The PDK used here is ASAP7 with modified .lib files: the timing, capacitance and power values were changed, while the .lef, .gds and wire RC files are unchanged. All results below are for the modified .lib, and differ from what the original PDK gives.

$ cat src/rtl/pipe_hazard_ctrl.sv
// Hazard and pipeline-sequencing controller for the 5-stage pipeline:
// data-hazard stalls, redirect flush, multi-cycle MDU hold, interrupt drain/take and exceptions.
module pipe_hazard_ctrl #(
  parameter int unsigned RA_W      = 5,
  parameter int unsigned MDU_LAT   = 8,
  parameter bit          FWD_EN    = 1'b1,
  parameter int unsigned DRAIN_CYC = 2
) (
  input  logic            clk,
  input  logic            reset,
  input  logic [RA_W-1:0] id_rs,
  input  logic [RA_W-1:0] id_rt,
  input  logic            id_use_rs,
  input  logic            id_use_rt,
  input  logic            id_early,
  input  logic            id_redirect,
  input  logic            ex_wr,
  input  logic            ex_load,
  input  logic [RA_W-1:0] ex_wa,
  input  logic            mem_wr,
  input  logic            mem_load,
  input  logic [RA_W-1:0] mem_wa,
  input  logic            mdu_start,
  input  logic            irq,
  input  logic            exc,
  output logic            stall_pc,
  output logic            stall_ifid,
  output logic            bubble_idex,
  output logic            hold_ex,
  output logic            flush_ifid,
  output logic            flush_front,
  output logic            take_irq,
  output logic            take_exc,
  output logic            mdu_busy,
  output logic [1:0]      state_o
);

  localparam int unsigned MC_W = $clog2(MDU_LAT + 1);
  localparam int unsigned DC_W = $clog2(DRAIN_CYC + 1);

  typedef enum logic [1:0] {
    S_RUN   = 2'd0,
    S_MDU   = 2'd1,
    S_DRAIN = 2'd2,
    S_TAKE  = 2'd3
  } state_e;

  state_e          state_q, state_d;
  logic [MC_W-1:0] mdu_cnt_q, mdu_cnt_d;
  logic [DC_W-1:0] drain_cnt_q, drain_cnt_d;
  logic            irq_pend_q, irq_pend_d;
  logic            exc_pend_q, exc_pend_d;
  logic            take_exc_q, take_exc_d;

  logic m_ex, m_mem, data_stall;

  // Register 0 is hardwired, so a write to it never creates a dependency.
  always_comb begin
    m_ex  = (ex_wa != '0) &&
            ((id_use_rs && (id_rs == ex_wa)) || (id_use_rt && (id_rt == ex_wa)));
    m_mem = (mem_wa != '0) &&
            ((id_use_rs && (id_rs == mem_wa)) || (id_use_rt && (id_rt == mem_wa)));
    data_stall = (ex_wr && m_ex && (ex_load || id_early)) ||
                 (id_early && mem_load && mem_wr && m_mem) ||
                 (!FWD_EN && ((ex_wr && m_ex) || (mem_wr && m_mem)));
  end

  always_comb begin
    state_d     = state_q;
    mdu_cnt_d   = mdu_cnt_q;
    drain_cnt_d = drain_cnt_q;
    irq_pend_d  = irq_pend_q;
    exc_pend_d  = exc_pend_q;
    take_exc_d  = take_exc_q;
    stall_pc    = 1'b0;
    stall_ifid  = 1'b0;
    bubble_idex = 1'b0;
    hold_ex     = 1'b0;
    flush_ifid  = 1'b0;
    flush_front = 1'b0;
    take_irq    = 1'b0;
    take_exc    = 1'b0;
    mdu_busy    = 1'b0;
    state_o     = state_q;

    case (state_q)
      S_RUN: begin
        stall_pc    = data_stall;
        stall_ifid  = data_stall;
        bubble_idex = data_stall;
        // A stalled redirect stays in ID, so it is naturally retried once the stall clears.
        flush_ifid  = id_redirect && !data_stall;
        if (irq) irq_pend_d = 1'b1;
        if (exc) begin
          state_d    = S_TAKE;
          take_exc_d = 1'b1;
        end else if (mdu_start) begin
          state_d   = S_MDU;
          mdu_cnt_d = MC_W'(MDU_LAT - 1);
        end else if (irq_pend_q) begin
          state_d     = S_DRAIN;
          drain_cnt_d = DC_W'(DRAIN_CYC);
        end
      end
      S_MDU: begin
        hold_ex    = 1'b1;
        stall_pc   = 1'b1;
        stall_ifid = 1'b1;
        mdu_busy   = 1'b1;
        mdu_cnt_d  = mdu_cnt_q - MC_W'(1);
        if (irq) irq_pend_d = 1'b1;
        if (exc) exc_pend_d = 1'b1;
        if (mdu_cnt_q == MC_W'(1)) begin
          if (exc_pend_q || exc) begin
            state_d    = S_TAKE;
            take_exc_d = 1'b1;
            exc_pend_d = 1'b0;
          end else begin
            state_d = S_RUN;
          end
        end
      end
      S_DRAIN: begin
        stall_pc    = 1'b1;
        stall_ifid  = 1'b1;
        bubble_idex = 1'b1;
        drain_cnt_d = drain_cnt_q - DC_W'(1);
        if (exc) begin
          state_d    = S_TAKE;
          take_exc_d = 1'b1;
        end else if (drain_cnt_q == DC_W'(1)) begin
          state_d    = S_TAKE;
          take_exc_d = 1'b0;
        end
      end
      S_TAKE: begin
        flush_front = 1'b1;
        take_exc    = take_exc_q;
        take_irq    = !take_exc_q;
        // An exception take leaves a pending interrupt for service after return.
        if (!take_exc_q) irq_pend_d = 1'b0;
        state_d = S_RUN;
      end
      default: state_d = S_RUN;
    endcase

    if (reset) begin
      stall_pc    = 1'b0;
      stall_ifid  = 1'b0;
      bubble_idex = 1'b0;
      hold_ex     = 1'b0;
      flush_ifid  = 1'b0;
      flush_front = 1'b0;
      take_irq    = 1'b0;
      take_exc    = 1'b0;
      mdu_busy    = 1'b0;
      state_o     = '0;
    end
  end

  always_ff @(posedge clk) begin
    if (reset) begin
      state_q     <= S_RUN;
      mdu_cnt_q   <= '0;
      drain_cnt_q <= '0;
      irq_pend_q  <= 1'b0;
      exc_pend_q  <= 1'b0;
      take_exc_q  <= 1'b0;
    end else begin
      state_q     <= state_d;
      mdu_cnt_q   <= mdu_cnt_d;
      drain_cnt_q <= drain_cnt_d;
      irq_pend_q  <= irq_pend_d;
      exc_pend_q  <= exc_pend_d;
      take_exc_q  <= take_exc_d;
    end
  end

endmodule

$ cat config.mk
export PLATFORM = asap7
export DESIGN_NAME = pipe_hazard_ctrl
export DESIGN_NICKNAME = d
export VERILOG_FILES = /design/src/rtl/pipe_hazard_ctrl.sv
export SDC_FILE = /design/constraint.sdc
export NUM_CORES = 1
export LEC_CHECK = 0
export BC_NLDM_LIB_FILES = /design/modified/asap7sc7p5t_AO_RVT_FF_nldm_211120.lib /design/modified/asap7sc7p5t_INVBUF_RVT_FF_nldm_220122.lib /design/modified/asap7sc7p5t_OA_RVT_FF_nldm_211120.lib /design/modified/asap7sc7p5t_SIMPLE_RVT_FF_nldm_211120.lib /design/modified/asap7sc7p5t_SEQ_RVT_FF_nldm_220123.lib
export BUFFER_PORTS_ARGS = -buffer_cell BUFx2_ASAP7_75t_R
export CELL_PAD_IN_SITES_DETAIL_PLACEMENT = 1
export CELL_PAD_IN_SITES_GLOBAL_PLACEMENT = 2
export CORE_MARGIN = 1
export CORE_UTILIZATION = 33
export CORNER = BC
export DETAILED_ROUTE_END_ITERATION = 10
export PLACE_DENSITY = 0.94
export SYNTH_ARGS = -nofsm -noshare
export SYNTH_HDL_FRONTEND = slang
export SYNTH_SLANG_ARGS = --single-unit
$ cat constraint.sdc
# times in ps, capacitances in fF
create_clock -name clk -period 305 [get_ports clk]
set_input_delay 30.5 -clock clk [delete_from_list [all_inputs] [get_ports clk]]
set_output_delay 30.5 -clock clk [all_outputs]
set_load 1 [all_outputs]
$ cat asap7_excerpts/config.mk
# Excerpt of asap7/config.mk
# The design's config.mk overrides what is set with ?=.
export DONT_USE_CELLS          = *x1p*_ASAP7* *xp*_ASAP7*
export DONT_USE_CELLS          += SDF* ICG*
export PLACE_DENSITY ?= 0.60
export MIN_ROUTING_LAYER       ?= M2
export MIN_CLK_ROUTING_LAYER   ?= M4
export MAX_ROUTING_LAYER       ?= M7
$ cat asap7_excerpts/tech.lef
# Excerpt of asap7/lef/asap7_tech_1x_201209.lef
LAYER M2
  TYPE ROUTING ;
  DIRECTION HORIZONTAL ;
  WIDTH 0.018 ;
  PITCH 0.045 0.036 ;
END M2
LAYER M3
  TYPE ROUTING ;
  DIRECTION VERTICAL ;
  PITCH 0.036 ;
  WIDTH 0.018 ;
END M3
LAYER M4
  TYPE ROUTING ;
  DIRECTION HORIZONTAL ;
  PITCH 0.048 ;
  WIDTH 0.024 ;
END M4
LAYER M5
  TYPE ROUTING ;
  DIRECTION VERTICAL ;
  PITCH 0.048 ;
  WIDTH 0.024 ;
END M5
LAYER M6
  TYPE ROUTING ;
  DIRECTION HORIZONTAL ;
  PITCH 0.064 ;
  WIDTH 0.032 ;
END M6
LAYER M7
  TYPE ROUTING ;
  DIRECTION VERTICAL ;
  PITCH 0.064 ;
  WIDTH 0.032 ;
  TYPE ROUTING ;
  DIRECTION VERTICAL ;
END M7
# Excerpt of asap7/lef/asap7sc7p5t_28_R_1x_220121a.lef
SITE asap7sc7p5t
  CLASS CORE ;
  SIZE 0.054 BY 0.270 ;
END asap7sc7p5t
$ cat asap7_excerpts/setRC.tcl
# Excerpt of asap7/setRC.tcl
# kohm/um and fF/um, for estimates until the routed wires are extracted.
set_layer_rc -layer M2 -resistance 4.62311E-02 -capacitance 1.84542E-01
set_layer_rc -layer M3 -resistance 3.63251E-02 -capacitance 1.53955E-01
set_layer_rc -layer M4 -resistance 2.03083E-02 -capacitance 1.89434E-01
set_layer_rc -layer M5 -resistance 1.93005E-02 -capacitance 1.71593E-01
set_layer_rc -layer M6 -resistance 1.18619E-02 -capacitance 1.76146E-01
set_layer_rc -layer M7 -resistance 1.25311E-02 -capacitance 1.47030E-01
set_wire_rc -signal -resistance 3.23151E-02 -capacitance 1.73323E-01
set_wire_rc -clock -resistance 5.13971E-02 -capacitance 1.44549E-01
$ cat asap7_excerpts/modified/cells.lib
/* modified .lib (not the original values) */
/* An excerpt, not the whole library; the values are the modified ones that the flow read. Cells:
   for some kinds of gate, the type with the most instances after synthesis of run 1. Some cells of
   the worst setup path after layout of run 1 are included. Some of that path's arcs have their
   delay table, with only the index points near the path's slews and loads. Further tables are
   examples, with their first few index points only. Units and nominal conditions, the same in each
   file, are given once. Everything else is left out. */
/* /design/modified/asap7sc7p5t_AO_RVT_FF_nldm_211120.lib (modified) */
library (asap7sc7p5t_AO_RVT_FF_nldm_211120) {
  delay_model : table_lookup;
  capacitive_load_unit (1,ff);
  leakage_power_unit : "1pW";
  time_unit : "1ps";
  voltage_unit : "1V";
  nom_voltage : 0.77;
  lu_table_template (delay_template_7x7_x1) {
    variable_1 : input_net_transition;
    variable_2 : total_output_net_capacitance;
  }
  cell (AO21x1_ASAP7_75t_R) {
    area : 0.08748;
    leakage_power () {
      value : 89.3965;
    }
    pin (Y) {
      direction : output;
      function : "(A1 * A2) + (B)";
      timing () {
        related_pin : "A1";
        timing_sense : positive_unate;
        timing_type : combinational;
        cell_rise (delay_template_7x7_x1) {
          index_1 ("5, 10");
          index_2 ("0.72, 1.44, 2.88");
          values ( \
            "6.27581, 7.43356, 9.50727", \
            "6.72267, 7.88231, 9.95326" \
          );
        }
      }
    }
    pin (A1) {
      direction : input;
      capacitance : 0.539407;
      rise_capacitance : 0.539407;
      fall_capacitance : 0.532089;
    }
    pin (A2) {
      direction : input;
      capacitance : 0.551731;
      rise_capacitance : 0.551731;
      fall_capacitance : 0.551581;
    }
    pin (B) {
      direction : input;
      capacitance : 0.551983;
      rise_capacitance : 0.545332;
      fall_capacitance : 0.551983;
    }
  }
}
/* /design/modified/asap7sc7p5t_INVBUF_RVT_FF_nldm_220122.lib (modified) */
library (asap7sc7p5t_INVBUF_RVT_FF_nldm_211120) {
  lu_table_template (delay_template_7x7_x1) {
    variable_1 : input_net_transition;
    variable_2 : total_output_net_capacitance;
  }
  power_lut_template (power_template_7x7_x1) {
    variable_1 : input_transition_time;
    variable_2 : total_output_net_capacitance;
  }
  cell (BUFx2_ASAP7_75t_R) {
    area : 0.0729;
    leakage_power () {
      value : 163.52;
    }
    pin (Y) {
      direction : output;
      function : "A";
      timing () {
        related_pin : "A";
        timing_sense : positive_unate;
        timing_type : combinational;
        cell_rise (delay_template_7x7_x1) {
          index_1 ("5, 10, 20");
          index_2 ("1.44, 2.88");
          values ( \
            "6.54483, 7.72436", \
            "7.33125, 8.50777", \
            "8.72493, 9.8941" \
          );
        }
      }
    }
    pin (A) {
      direction : input;
      capacitance : 0.721303;
      rise_capacitance : 0.721303;
      fall_capacitance : 0.720883;
    }
  }
  cell (INVx1_ASAP7_75t_R) {
    area : 0.04374;
    leakage_power () {
      value : 32.29;
    }
    pin (Y) {
      direction : output;
      function : "!A";
      timing () {
        related_pin : "A";
        timing_sense : negative_unate;
        timing_type : combinational;
        cell_fall (delay_template_7x7_x1) {
          index_1 ("10, 20");
          index_2 ("1.44, 2.88, 5.76");
          values ( \
            "4.44456, 6.36703, 10.0658", \
            "5.68971, 8.04098, 11.8996" \
          );
        }
      }
      internal_power () {
        related_pin : "A";
        rise_power (power_template_7x7_x1) {
          index_1 ("5, 10");
          index_2 ("0.72, 1.44, 2.88");
          values ( \
            "0.212315, 0.218665, 0.223875", \
            "0.204423, 0.208245, 0.212112" \
          );
        }
      }
    }
    pin (A) {
      direction : input;
      capacitance : 0.888831;
      rise_capacitance : 0.888781;
      fall_capacitance : 0.888831;
    }
  }
}
/* /design/modified/asap7sc7p5t_OA_RVT_FF_nldm_211120.lib (modified) */
library (asap7sc7p5t_OA_RVT_FF_nldm_211120) {
  lu_table_template (delay_template_7x7_x1) {
    variable_1 : input_net_transition;
    variable_2 : total_output_net_capacitance;
  }
  cell (OA211x2_ASAP7_75t_R) {
    area : 0.11664;
    leakage_power () {
      value : 134.041;
    }
    pin (Y) {
      direction : output;
      function : "(A1 * B * C) + (A2 * B * C)";
      timing () {
        related_pin : "A1";
        timing_sense : positive_unate;
        timing_type : combinational;
        cell_rise (delay_template_7x7_x1) {
          index_1 ("5, 10, 20");
          index_2 ("1.44, 2.88");
          values ( \
            "9.87309, 11.3442", \
            "10.5971, 12.0194", \
            "11.9912, 13.448" \
          );
        }
      }
    }
    pin (A1) {
      direction : input;
      capacitance : 0.616929;
      rise_capacitance : 0.611768;
      fall_capacitance : 0.616929;
    }
    pin (A2) {
      direction : input;
      capacitance : 0.650278;
      rise_capacitance : 0.649876;
      fall_capacitance : 0.650278;
    }
    pin (B) {
      direction : input;
      capacitance : 0.498199;
      rise_capacitance : 0.498199;
      fall_capacitance : 0.490532;
    }
    pin (C) {
      direction : input;
      capacitance : 0.509878;
      rise_capacitance : 0.509878;
      fall_capacitance : 0.500622;
    }
  }
}
/* /design/modified/asap7sc7p5t_SIMPLE_RVT_FF_nldm_211120.lib (modified) */
library (asap7sc7p5t_SIMPLE_RVT_FF_nldm_250407) {
  lu_table_template (delay_template_7x7) {
    variable_1 : input_net_transition;
    variable_2 : total_output_net_capacitance;
  }
  power_lut_template (power_template_7x7) {
    variable_1 : input_transition_time;
    variable_2 : total_output_net_capacitance;
  }
  cell (AND2x2_ASAP7_75t_R) {
    area : 0.08748;
    cell_leakage_power : 125.204;
    leakage_power () {
      value : 125.204;
    }
    pin (Y) {
      direction : output;
      function : "(A * B)";
    }
    pin (A) {
      direction : input;
      capacitance : 0.695598;
      rise_capacitance : 0.695598;
      fall_capacitance : 0.68171;
    }
    pin (B) {
      direction : input;
      capacitance : 0.709724;
      rise_capacitance : 0.708651;
      fall_capacitance : 0.709724;
    }
  }
  cell (AND4x1_ASAP7_75t_R) {
    area : 0.10206;
    pin (Y) {
      direction : output;
      function : "(A * B * C * D)";
      timing () {
        related_pin : "A";
        timing_sense : positive_unate;
        timing_type : combinational;
        cell_rise (delay_template_7x7) {
          index_1 ("40, 80, 160, 320");
          index_2 ("0.72, 1.44");
          values ( \
            "23.6448, 26.2481", \
            "28.5854, 31.148", \
            "35.6701, 38.3626", \
            "46.0085, 48.9819" \
          );
        }
      }
    }
    pin (A) {
      direction : input;
      capacitance : 0.808836;
      rise_capacitance : 0.807357;
      fall_capacitance : 0.808836;
    }
    pin (B) {
      direction : input;
      capacitance : 0.755047;
      rise_capacitance : 0.755047;
      fall_capacitance : 0.742079;
    }
    pin (C) {
      direction : input;
      capacitance : 0.752897;
      rise_capacitance : 0.752897;
      fall_capacitance : 0.738777;
    }
    pin (D) {
      direction : input;
      capacitance : 0.774969;
      rise_capacitance : 0.774969;
      fall_capacitance : 0.759953;
    }
  }
  cell (NAND2x1_ASAP7_75t_R) {
    area : 0.08748;
    cell_leakage_power : 120.488;
    leakage_power () {
      value : 120.488;
    }
    pin (Y) {
      direction : output;
      function : "(!A) + (!B)";
      timing () {
        related_pin : "A";
        timing_sense : negative_unate;
        timing_type : combinational;
        cell_rise (delay_template_7x7) {
          index_1 ("5, 10, 20");
          index_2 ("0.72, 1.44");
          values ( \
            "4.03257, 5.07374", \
            "4.88487, 5.93226", \
            "6.39304, 7.63927" \
          );
        }
      }
    }
    pin (A) {
      direction : input;
      capacitance : 0.949502;
      rise_capacitance : 0.949502;
      fall_capacitance : 0.919873;
    }
    pin (B) {
      direction : input;
      capacitance : 0.950884;
      rise_capacitance : 0.949467;
      fall_capacitance : 0.950884;
    }
  }
  cell (NOR2x1_ASAP7_75t_R) {
    area : 0.08748;
    cell_leakage_power : 48.6253;
    leakage_power () {
      value : 48.6253;
    }
    pin (Y) {
      direction : output;
      function : "(!A * !B)";
    }
    pin (A) {
      direction : input;
      capacitance : 1.37269;
      rise_capacitance : 1.32647;
      fall_capacitance : 1.37269;
    }
    pin (B) {
      direction : input;
      capacitance : 1.39128;
      rise_capacitance : 1.39128;
      fall_capacitance : 1.38881;
    }
  }
  cell (NOR3x1_ASAP7_75t_R) {
    area : 0.16038;
    pin (Y) {
      direction : output;
      function : "(!A * !B * !C)";
      timing () {
        related_pin : "C";
        timing_sense : negative_unate;
        timing_type : combinational;
        cell_rise (delay_template_7x7) {
          index_1 ("5, 10");
          index_2 ("0.72, 1.44");
          values ( \
            "6.70668, 8.1908", \
            "7.58381, 9.08284" \
          );
        }
      }
    }
    pin (A) {
      direction : input;
      capacitance : 1.80839;
      rise_capacitance : 1.80839;
      fall_capacitance : 1.80246;
    }
    pin (B) {
      direction : input;
      capacitance : 1.75958;
      rise_capacitance : 1.6975;
      fall_capacitance : 1.75958;
    }
    pin (C) {
      direction : input;
      capacitance : 1.71007;
      rise_capacitance : 1.64124;
      fall_capacitance : 1.71007;
    }
  }
  cell (OR3x1_ASAP7_75t_R) {
    area : 0.08748;
    cell_leakage_power : 95.3768;
    leakage_power () {
      value : 95.3768;
    }
    pin (Y) {
      direction : output;
      function : "(A) + (B) + (C)";
      timing () {
        related_pin : "A";
        timing_sense : positive_unate;
        timing_type : combinational;
        cell_rise (delay_template_7x7) {
          index_1 ("5, 10");
          index_2 ("0.72, 1.44, 2.88");
          values ( \
            "9.18669, 11.1008, 14.6885", \
            "10.4808, 12.3974, 15.992" \
          );
        }
      }
    }
    pin (A) {
      direction : input;
      capacitance : 0.797508;
      rise_capacitance : 0.797508;
      fall_capacitance : 0.79601;
    }
    pin (B) {
      direction : input;
      capacitance : 0.748088;
      rise_capacitance : 0.733781;
      fall_capacitance : 0.748088;
    }
    pin (C) {
      direction : input;
      capacitance : 0.788447;
      rise_capacitance : 0.772459;
      fall_capacitance : 0.788447;
    }
  }
  cell (XNOR2x2_ASAP7_75t_R) {
    area : 0.16038;
    cell_leakage_power : 165.171;
    leakage_power () {
      value : 165.171;
    }
    pin (Y) {
      direction : output;
      function : "(A * B) + (!A * !B)";
      timing () {
        related_pin : "A";
        timing_sense : non_unate;
        timing_type : combinational;
        cell_rise (delay_template_7x7) {
          index_1 ("5, 10");
          index_2 ("1.44, 2.88, 5.76");
          values ( \
            "17.2103, 19.0922, 22.471", \
            "18.1693, 20.0557, 23.4311" \
          );
        }
      }
      internal_power () {
        related_pin : "B";
        rise_power (power_template_7x7) {
          index_1 ("5, 10");
          index_2 ("1.44, 2.88");
          values ( \
            "1.8322, 1.86112", \
            "1.8147, 1.84188" \
          );
        }
      }
    }
    pin (A) {
      direction : input;
      capacitance : 1.27704;
      rise_capacitance : 1.26948;
      fall_capacitance : 1.27704;
    }
    pin (B) {
      direction : input;
      capacitance : 1.19692;
      rise_capacitance : 1.19692;
      fall_capacitance : 1.0835;
    }
  }
}
/* /design/modified/asap7sc7p5t_SEQ_RVT_FF_nldm_220123.lib (modified) */
library (asap7sc7p5t_SEQ_RVT_FF_nldm_220123) {
  lu_table_template (delay_template_7x7) {
    variable_1 : input_net_transition;
    variable_2 : total_output_net_capacitance;
  }
  power_lut_template (passive_power_template_7x1) {
    variable_1 : input_transition_time;
  }
  cell (DFFHQNx1_ASAP7_75t_R) {
    area : 0.2916;
    leakage_power () {
      value : 227.554;
    }
    pin (QN) {
      direction : output;
      function : "IQN";
      timing () {
        related_pin : "CLK";
        timing_sense : non_unate;
        timing_type : rising_edge;
        cell_rise (delay_template_7x7) {
          index_1 ("5, 10");
          index_2 ("11.52, 23.04");
          values ( \
            "50.0298, 72.5304", \
            "51.1937, 73.6859" \
          );
        }
      }
    }
    pin (CLK) {
      direction : input;
      capacitance : 0.600311;
      rise_capacitance : 0.595066;
      fall_capacitance : 0.600311;
      internal_power () {
        when : "(!D * !QN)";
        fall_power (passive_power_template_7x1) {
          index_1 ("5, 10");
          values ( \
            "1.1679, 1.15847" \
          );
        }
      }
    }
    pin (D) {
      direction : input;
      capacitance : 0.714552;
      rise_capacitance : 0.714552;
      fall_capacitance : 0.712144;
    }
    ff (IQN,IQNN) {
      clocked_on : "CLK";
      next_state : "!D";
    }
  }
}
Results with the modified .lib:
# Use of the excerpt's cells after synthesis of run 1
synth_cell_usage:
  columns: ["cell", "n", "area_um2"]
  rows:
  - ["XNOR2x2", 20, 3.208]
  - ["INVx1", 16, 0.700]
  - ["DFFHQNx1", 11, 3.208]
  - ["AND2x2", 8, 0.700]
  - ["AO21x1", 8, 0.700]
  - ["AND4x1", 7, 0.714]
  - ["NAND2x1", 7, 0.612]
  - ["OA211x2", 5, 0.583]
  - ["BUFx2", 5, 0.364]
  - ["OR3x1", 4, 0.350]
  - ["NOR2x1", 3, 0.262]
  - ["NOR3x1", 1, 0.160]
  - ["other types (21)", 38, 4.680]
  - ["total", 133, 16.242]

# Cell delays on the worst setup path of the routed design of run 1
# With extracted wires. A load is pins plus wire; the timer also models wire resistance, so a delay can differ from the table's value at that load.
layout_path_start:
  kind: "reg-to-output"
  launch_clock_arrival_ps: 15.3
layout_path_arcs:
  columns: ["cell", "pins", "edge_in_out", "wire_delay_in_ps", "in_slew_ps", "load_fF", "cell_delay_ps", "t_out_ps"]
  rows:
  - ["DFFHQNx1", "CLK->QN", "rise->rise", 0.0, 9.4, 20.75, 66.8, 82.1]
  - ["AND4x1", "A->Y", "rise->rise", 4.9, 101.7, 0.96, 31.3, 118.3]
  - ["INVx1", "A->Y", "rise->fall", 0.1, 11.6, 2.00, 5.3, 123.7]
  - ["NOR3x1", "C->Y", "fall->rise", 0.2, 7.3, 0.86, 7.4, 131.3]
  - ["BUFx2", "A->Y", "rise->rise", 0.1, 8.8, 1.16, 6.9, 138.3]
layout_capture:
  t_arrival_ps: 138.4
  t_required_ps: 274.5
  setup_slack_ps: 136.1

Results with the modified .lib:
==> results, run 1 <==
- For the worst flop-to-flop path, the logic depth is 5.
- The required time at the worst-slack endpoint is 275 ps.
- The floorplan step defined a die boundary enclosing 81.3 um^2.
- In this run the cell area of the synthesized design comes to 16.2 um^2.
- For this configuration, the core starts out at a cell density of 34.5%.
- The post-cts sizing count is 0.
- Of all nets on the critical path, the largest fanout is 18.
- The clock slew at the register clock pins of the worst setup and hold paths is 10 ps.
- The buffer cell driving the clock tree root is BUFx2_ASAP7_75t_R.
- TritonCTS built the clock tree.
- In the final routing, the length of wire on M2 measures 145 um.
- The delay of the slowest cell on the worst path is 67 ps.
- The part of the cycle the worst path needs is 55.4%.
- After detailed placement, the total cell area comes to 20.0 um^2.
- The setup clock skew after layout is 1.05 ps.
- CTS built an H-tree with a depth of 1.
- The cell-internal power is 0.000330 W.
- The register bit count reported by yosys is 11.
- The global placer's final weighted congestion is 0.488.
- The total placed cells including tap cells is 217.
- The die is 9.02 um wide.
- The number of buffers on the longest clock path is 2.
- By area the synthesized netlist is led by DFFHQNx1_ASAP7_75t_R 20%, XNOR2x2_ASAP7_75t_R 20%, AND4x1_ASAP7_75t_R 4.4%.
- Counting every net in the synthesized netlist gives 166.
- The floorplan step set the die height to 9.02 um.
- The via count of the first global-routing pass is 1,434.
- Clock latency on the worst-skew pair, taken at its later pin, is 16 ps.
- In this run the critical register-to-register path is launched from state_q[1].
- The flow ran to the end, and the final reports show no timing, DRC or antenna violations.
- The total of hold buffers inserted after clock tree synthesis is 0.
- The cell taking the most area after synthesis is DFFHQNx1_ASAP7_75t_R.
- The number of nets in the layout is 205.
- The fraction of the yosys area taken by sequential cells is 19.7%.
- The total length of routed wires is 394 um.
- The type of origin of the critical path is a flop.
- Setup total negative slack on the finished layout was measured at 0 ps.
- The number of hold-slack violations in the final timing report is 0.
- The share of total power dissipated in sequential elements is 39.8%.
- The number of distinct library cells after synthesis is 33.
- For this design the total switching power over the nets is 0.000160 W.
- Synthesis produced 133 cells.
- The proportion of register bits with asynchronous set or reset after synthesis is 0%.
- The first global-routing pass estimated 646 um of wire.
- The estimated wirelength of the detail-placed design is 330 um.
- The growth of design area from synthesis to finish is 25.0%.
- The worst hold path was traced through 2 stages.
- Once detail routing completed, the nets flagged for antenna violations numbered 0.
- The number of setup buffers added after CTS is 0.
- The top routing layer in use is M5.
- The final non-filler cell area is 20.3 um^2.
- Of the total power, combinational logic draws 51.7%.
- On the final layout, the worst hold slack is 19.8 ps.
- Dividing the detail-routed via count by the number of cells gives 6.02.
- The most used flip-flop cell after synthesis is DFFHQNx1_ASAP7_75t_R.
- Counting the fill cells in the layout gives 336.
- The floorplan row count is 25.
- The class of the worst hold path is input port to flop.
- The clock network burns 8.6% of the power.
- The average instance area after synthesis is 0.122 um^2.
- The leakage power is 17.4 nW.
- Setup slack on the worst reg-to-reg path comes out at 154 ps.
- The region available for standard cell placement spans 47.0 um^2.
- The critical path in this run is classified as flop to output port.
- The count of pins on the block boundary is 44.
- The kind of end point of the critical path is an output port.
- The switching power as a share of total power is 32.6%.
- The detail-routed net length per standard cell is 1.78 um.
- The final count of pins violating max slew came to 0.
- The share of the synthesized area in the top cell type is 19.7%.
- The cell area power density is 24,100 mW/mm^2.
- The length of routed M4 wiring is 26 um.
- The CTS sink count is 11.
- The starting DRC count in detailed routing is 12.
- The worst relative slew slack is 68.2%.
- The final antenna diode count is 0.
- The via count of the routed design is 1,331.
- The worst hold path startpoint is reset.
- The post-detailed-route DRC marker count is 0.
- Setup repair after global routing left no endpoint under its margin.
- The number of clock buffers inserted by TritonCTS is 3.
- The proportion of layout cells with a drive suffix above 1 is 55.6%.
- The number of optimization iterations in the first detailed-route pass is 2.
- The yosys synthesis warning count is 1.
- The number of max-cap violations is 0.
- The worst-case IR drop observed on VDD is 3450 uV.
- The master of the slowest instance on the critical path is DFFHQNx1_ASAP7_75t_R.
- The signal on the critical path passes through AND4x1, INVx1, NOR3x1, BUFx2.
- The top cell types in the final layout, fill and taps aside, are 47 x BUFx2_ASAP7_75t_R, 20 x XNOR2x2_ASAP7_75t_R, 16 x INVx1_ASAP7_75t_R.
- The global route total overflow is 0.
- The slew of the pin with the lowest slew margin is 102 ps.
- Detailed routing placed a total of 188 um of wire on M3.
- The shortest clock period the worst path allows after layout is 169 ps.
- The maximum achievable frequency is 5920 MHz.
- The overall power is 0.000489 W.
- Leaving out fill and tap cells, the most frequent cell in the layout is BUFx2_ASAP7_75t_R.
- The number of standard cells in the final layout excluding fillers is 221.
- In this run the critical register-to-register path is captured at state_q[0].
- The overall track demand over capacity in global routing is 6.29%.
- The worst hold path endpoint is irq_pend_q.
- The total of buffers placed on input and output ports is 43.
- The final setup violation count is 0.
- For the worst setup path, the data arrival time is 138 ps.
- Entering global routing, the biggest net connects 19 pins.
cell usage after synthesis (2+ instances only):
library cell and instances:
AND4x2_ASAP7_75t_R 2, XNOR2x2_ASAP7_75t_R 20, INVx1_ASAP7_75t_R 16, BUFx2_ASAP7_75t_R 5, AND3x1_ASAP7_75t_R 4, AND2x2_ASAP7_75t_R 8
NAND2x1_ASAP7_75t_R 7, AO32x1_ASAP7_75t_R 2, BUFx3_ASAP7_75t_R 2, AOI21x1_ASAP7_75t_R 4, OA31x2_ASAP7_75t_R 2, AO221x1_ASAP7_75t_R 2
OR5x1_ASAP7_75t_R 2, NOR2x1_ASAP7_75t_R 3, DFFHQNx1_ASAP7_75t_R 11, OA211x2_ASAP7_75t_R 5, OA21x2_ASAP7_75t_R 4, OR4x1_ASAP7_75t_R 2
AND4x1_ASAP7_75t_R 7, AO21x1_ASAP7_75t_R 8, BUFx6f_ASAP7_75t_R 2, OR3x1_ASAP7_75t_R 4
per-stage QoR:
stage | util [%] | setup slack (ps)
final | 43.2 | 136
after global routing | 43.2 | 133
after CTS | 43.2 | 137
after detailed placement | 42.5 | 154
after global placement | 42.5 | 154
after floorplan | - | 165
power by group through the flow:
| stage | registers, W | logic [W] | clock network (W) |
|---|---|---|---|
| 2_1_floorplan | 0.000168 | 0.000258 | 0 |
| 4_1_cts | 0.000194 | 0.000254 | 0.0000419 |
| 6_report | 0.000194 | 0.000253 | 0.0000420 |
| 3_5_place_dp | 0.000196 | 0.000252 | 0 |
| 3_3_place_gp | 0.000194 | 0.000249 | 0 |
| 5_1_grt | 0.000197 | 0.000263 | 0.0000438 |
sequential cells by signal, indices dropped and copies added, names as in the netlist:
name         flops
take_exc_q       1
mdu_cnt_q        4
irq_pend_q       1
exc_pend_q       1
state_q          2
drain_cnt_q      2
area by class of cell:
cell class                      count  area [um^2]  area share, %
Clock buffer                        4        0.292           1.44
Inverter                           18        0.860           4.24
Multi-Input combinational cell     95         11.3           55.9
Sequential cell                    11         3.21           15.8
Tap cell                           50         1.46           7.18
Timing Repair Buffer               43         3.13           15.4
per-layer routing:
layer	global-route usage [%]	up-vias
M6	0	0
M1	-	536
M2	12.9	682
M5	3.44	0
M3	12.7	80
M7	0	-
M4	1.56	33
how the worst max path moves through the flow:
stage	slack, ps	from	to	cells past startpoint
after floorplan	165	ex_wa[4]	stall_pc	6
after global placement	154	ex_wa[0]	stall_pc	7
after detailed placement	154	ex_wa[0]	stall_ifid	7
after CTS	137	state_q[1]	flush_ifid	4
after global routing	133	state_q[1]	flush_ifid	4
final	136	state_q[1]	flush_ifid	4
kinds of logic after synthesis:
logic type	Yosys count	share of synthesized area, %
flip-flops	11	19.7
XOR/XNOR	21	20.7
AND/OR/NAND/NOR	43	26.3
buffers and inverters	27	10.4
AO/OA/AOI/OAI	31	22.8
critical path, delay by kind of cell (launching register included):
kind	cells	cell delay [ps]
flip-flops	1	67
buffers and inverters	2	12
AND/OR/NAND/NOR	2	39
(Power assumes the default switching activity.)
==> run 2, diff against run 1 <==
CORE_UTILIZATION = 31   (was 33)
PLACE_DENSITY = 0.89   (was 0.94)
clock period = 180 ps   (was 305 ps; I/O delays follow)
Results with the modified .lib:
==> results, run 2 (synthesis gave the netlist of run 1 again) <==
- The via density per instance was 5.76 (-4.4%).
- The final-layout fill cell count was 333 (-0.89%).
- The die area came to 85.3 um^2 (+5.0%).
- Based on the critical path, the design can be clocked at up to 7080 MHz.
- The arrival time of the worst setup path came to 123 ps (-15 ps).
- The die width is 9.24 um (+2.5%).
- The CTS sink count is 11 (unchanged).
- The number of optimization iterations in the first detailed-route pass is 2 (unchanged).
- The required time at the worst-slack endpoint was 162 ps (-113 ps).
- The area of the core was 50.4 um^2 (+7.2%).
- The number of hold-slack violations in the final timing report came to 0 (unchanged).
- The total M3 wirelength after detailed routing is 169 um (-10%).
- The via count of the routed design is 1,296 (-2.6%).
- The total of buffers placed on input and output ports is 43 (unchanged).
- The cell depth of the worst setup path is 5 (+1).
- The global placer's final weighted congestion came to 0.517 (+5.8%).
- TritonCTS built the clock tree.
- The total negative setup slack is 0 ps (unchanged).
- The overall power is 0.000835 W (+71%).
- The largest fanout of any net on the critical path is 10 (-8).
- The overall track demand over capacity in global routing is 5.53% (-0.76 points).
- The worst hold path belongs to the class input port to flop.
- The number of buffers and inverters on the critical path is 3 (+1).
- The cell area power density is 40,700 mW/mm^2 (+69%).
- The via count of the first global-routing pass was 1,384 (-3.5%).
- The critical path ends at flush_ifid.
- Walking the worst path, the cells encountered are BUFx3, AND4x1, INVx1, NOR3x1, BUFx2.
- The final antenna diode count was 0 (unchanged).
- STA classifies the critical path endpoint as an output port.
- The number of levels the H-tree was split into was 1 (unchanged).
- The slew of the pin with the lowest slew margin was 55.5 ps (-46.2 ps).
- The total of hold buffers inserted after clock tree synthesis is 0 (unchanged).
- The buffer cell driving the clock tree root is BUFx2_ASAP7_75t_R.
- The largest registers in the layout are mdu_cnt_q x4, drain_cnt_q x2, state_q x2.
- The clock slew at the register clock pins of the worst setup and hold paths is 10 ps (about the same).
- The estimated wirelength of the detail-placed design is 318 um (-3.7%).
- The maximum vdd drop is 6840 uV (+98%).
- The share of the core filled with cells in the final layout is 40.7% (-2.4 points).
- The starting DRC count in detailed routing was 47 (+35).
- The leakage power is 17.7 nW (+1.9%).
- The count of pins on the block boundary is 44 (unchanged).
- The final critical path takes up 78.4% of the cycle.
- The number of clock buffers inserted by TritonCTS came to 3 (unchanged).
- The kind of critical path is flop to output port.
- Setup repair after global routing left no endpoint under its margin.
- The initial core utilization is 32.2% (-2.3 points).
- The die outline height was 9.24 um (+2.5%).
- The post-cts sizing count is 0 (unchanged).
- The delay of the slowest cell on the worst path came to 50 ps (-17 ps).
- The register bank with the most flops is mdu_cnt_q.
- The final setup violation count is 0 (unchanged).
- The run finished with clean final reports.
- The floorplan row count is 26 (+4.0%).
- The global-route wire length before repair is 616 um (-4.6%).
- The shortest clock period the worst path allows after layout is 141 ps.
- Among cell families on the critical path, the largest total delay comes from flip-flops.
- The master of the slowest instance on the critical path is DFFHQNx1_ASAP7_75t_R.
- The global route total overflow came to 0 (unchanged).
- The endpoint of the most critical register-to-register path is take_exc_q.
- The length of routed M4 wiring is 24 um (-7.7%).
- The path depth of the worst reg2reg path is 5 (unchanged).
- The worst-case register-to-register setup slack is 54 ps (-100 ps).
- The number of max-cap violations is 0 (unchanged).
- Tracing the worst setup path back leads to its startpoint at state_q[1].
- The number of nets in the layout is 207 (+0.98%).
- The routed length on M2 is 147 um (+1.4%).
- The sequential cell area in the final layout was 3.21 um^2 (unchanged).
- The worst relative slew slack is 82.7% (+14 points).
- The flip-flop count of the largest register, all copies and words added is 4 (unchanged).
- The final antenna-violating net count came to 0 (unchanged).
- The type of origin of the critical path is a flop.
- The maximum number of pins on one net before global-route repair is 14 (-5).
- The post-detailed-route DRC marker count is 0 (unchanged).
- The number of buffers on the longest clock path is 2 (unchanged).
- The number of setup buffers added after CTS is 0 (unchanged).
- The detail-routed net length per standard cell came to 1.64 um (-7.8%).
- The library cell used most frequently in the layout, excluding fill and tap cells, is BUFx2_ASAP7_75t_R.
- In the layout the commonest cells are 47 x BUFx2_ASAP7_75t_R, 20 x XNOR2x2_ASAP7_75t_R, 16 x INVx1_ASAP7_75t_R.
- The total length of routed wires was 370 um (-6.1%).
- The setup clock skew after layout is 1.40 ps (+0.349 ps).
- The startpoint identified for the worst register-to-register timing path is state_q[1].
- The growth of design area from synthesis to finish is 26.4%.
- The worst-skew pair later-pin latency is 16 ps (about the same).
- The area used by multi-input combinational logic is 11.3 um^2 (unchanged).
- The proportion of layout cells with a drive suffix above 1 was 56.1% (+0.51 points).
- The final count of pins violating max slew is 0 (unchanged).
run 2: cell types whose count changed in the layout (fill, tap and decap cells not counted):
cell / previous run / this run
BUFx3_ASAP7_75t_R: 0 / 2
run 2: through the flow:
stage               area [um^2]  hold slack (ps)  instances  worst slack (ps)
floorplan                  16.2             21.7        133              62.3
global placement           20.2             24.8        221              52.5
detailed placement         20.2             24.8        221              52.0
CTS                        20.5             7.25        225              39.4
global route               20.5             7.54        225              36.0
finish                     20.5             7.63        225              38.8
run 2: worst min path at each step:
stage | from | endpoint | cells past startpoint
2_1_floorplan | irq | irq_pend_q | 3
3_3_place_gp | reset | irq_pend_q | 2
3_5_place_dp | reset | irq_pend_q | 2
4_1_cts | reset | state_q[1] | 2
5_1_grt | reset | state_q[1] | 2
6_report | reset | state_q[1] | 2
run 2: area by class of cell:
class / count / share of cell area [%]
multi-input cells: 95 / 55.3
repair buffers: 45 / 16.1
flip-flops and latches: 11 / 15.6
well taps: 52 / 7.39
inverters: 18 / 4.19
clock buffers: 4 / 1.42
run 2: report_power, final:
group / switching (W) / internal (W) / total (W)
Combinational: 0.000180 / 0.000284 / 0.000464
Sequential: 0.0000526 / 0.000247 / 0.000300
Clock: 0.0000372 / 0.0000338 / 0.0000710
Total: 0.000270 / 0.000565 / 0.000835
run 2: per-layer routing:
metal  vias up  share of wire (%)  global-route usage [%]
M7           -                  0                       0
M6           0                  0                       0
M5           0                7.6                    3.33
M4          33                6.5                    1.95
M3          61                 46                    10.3
M2         662                 40                    11.5
M1         540                  -                       -
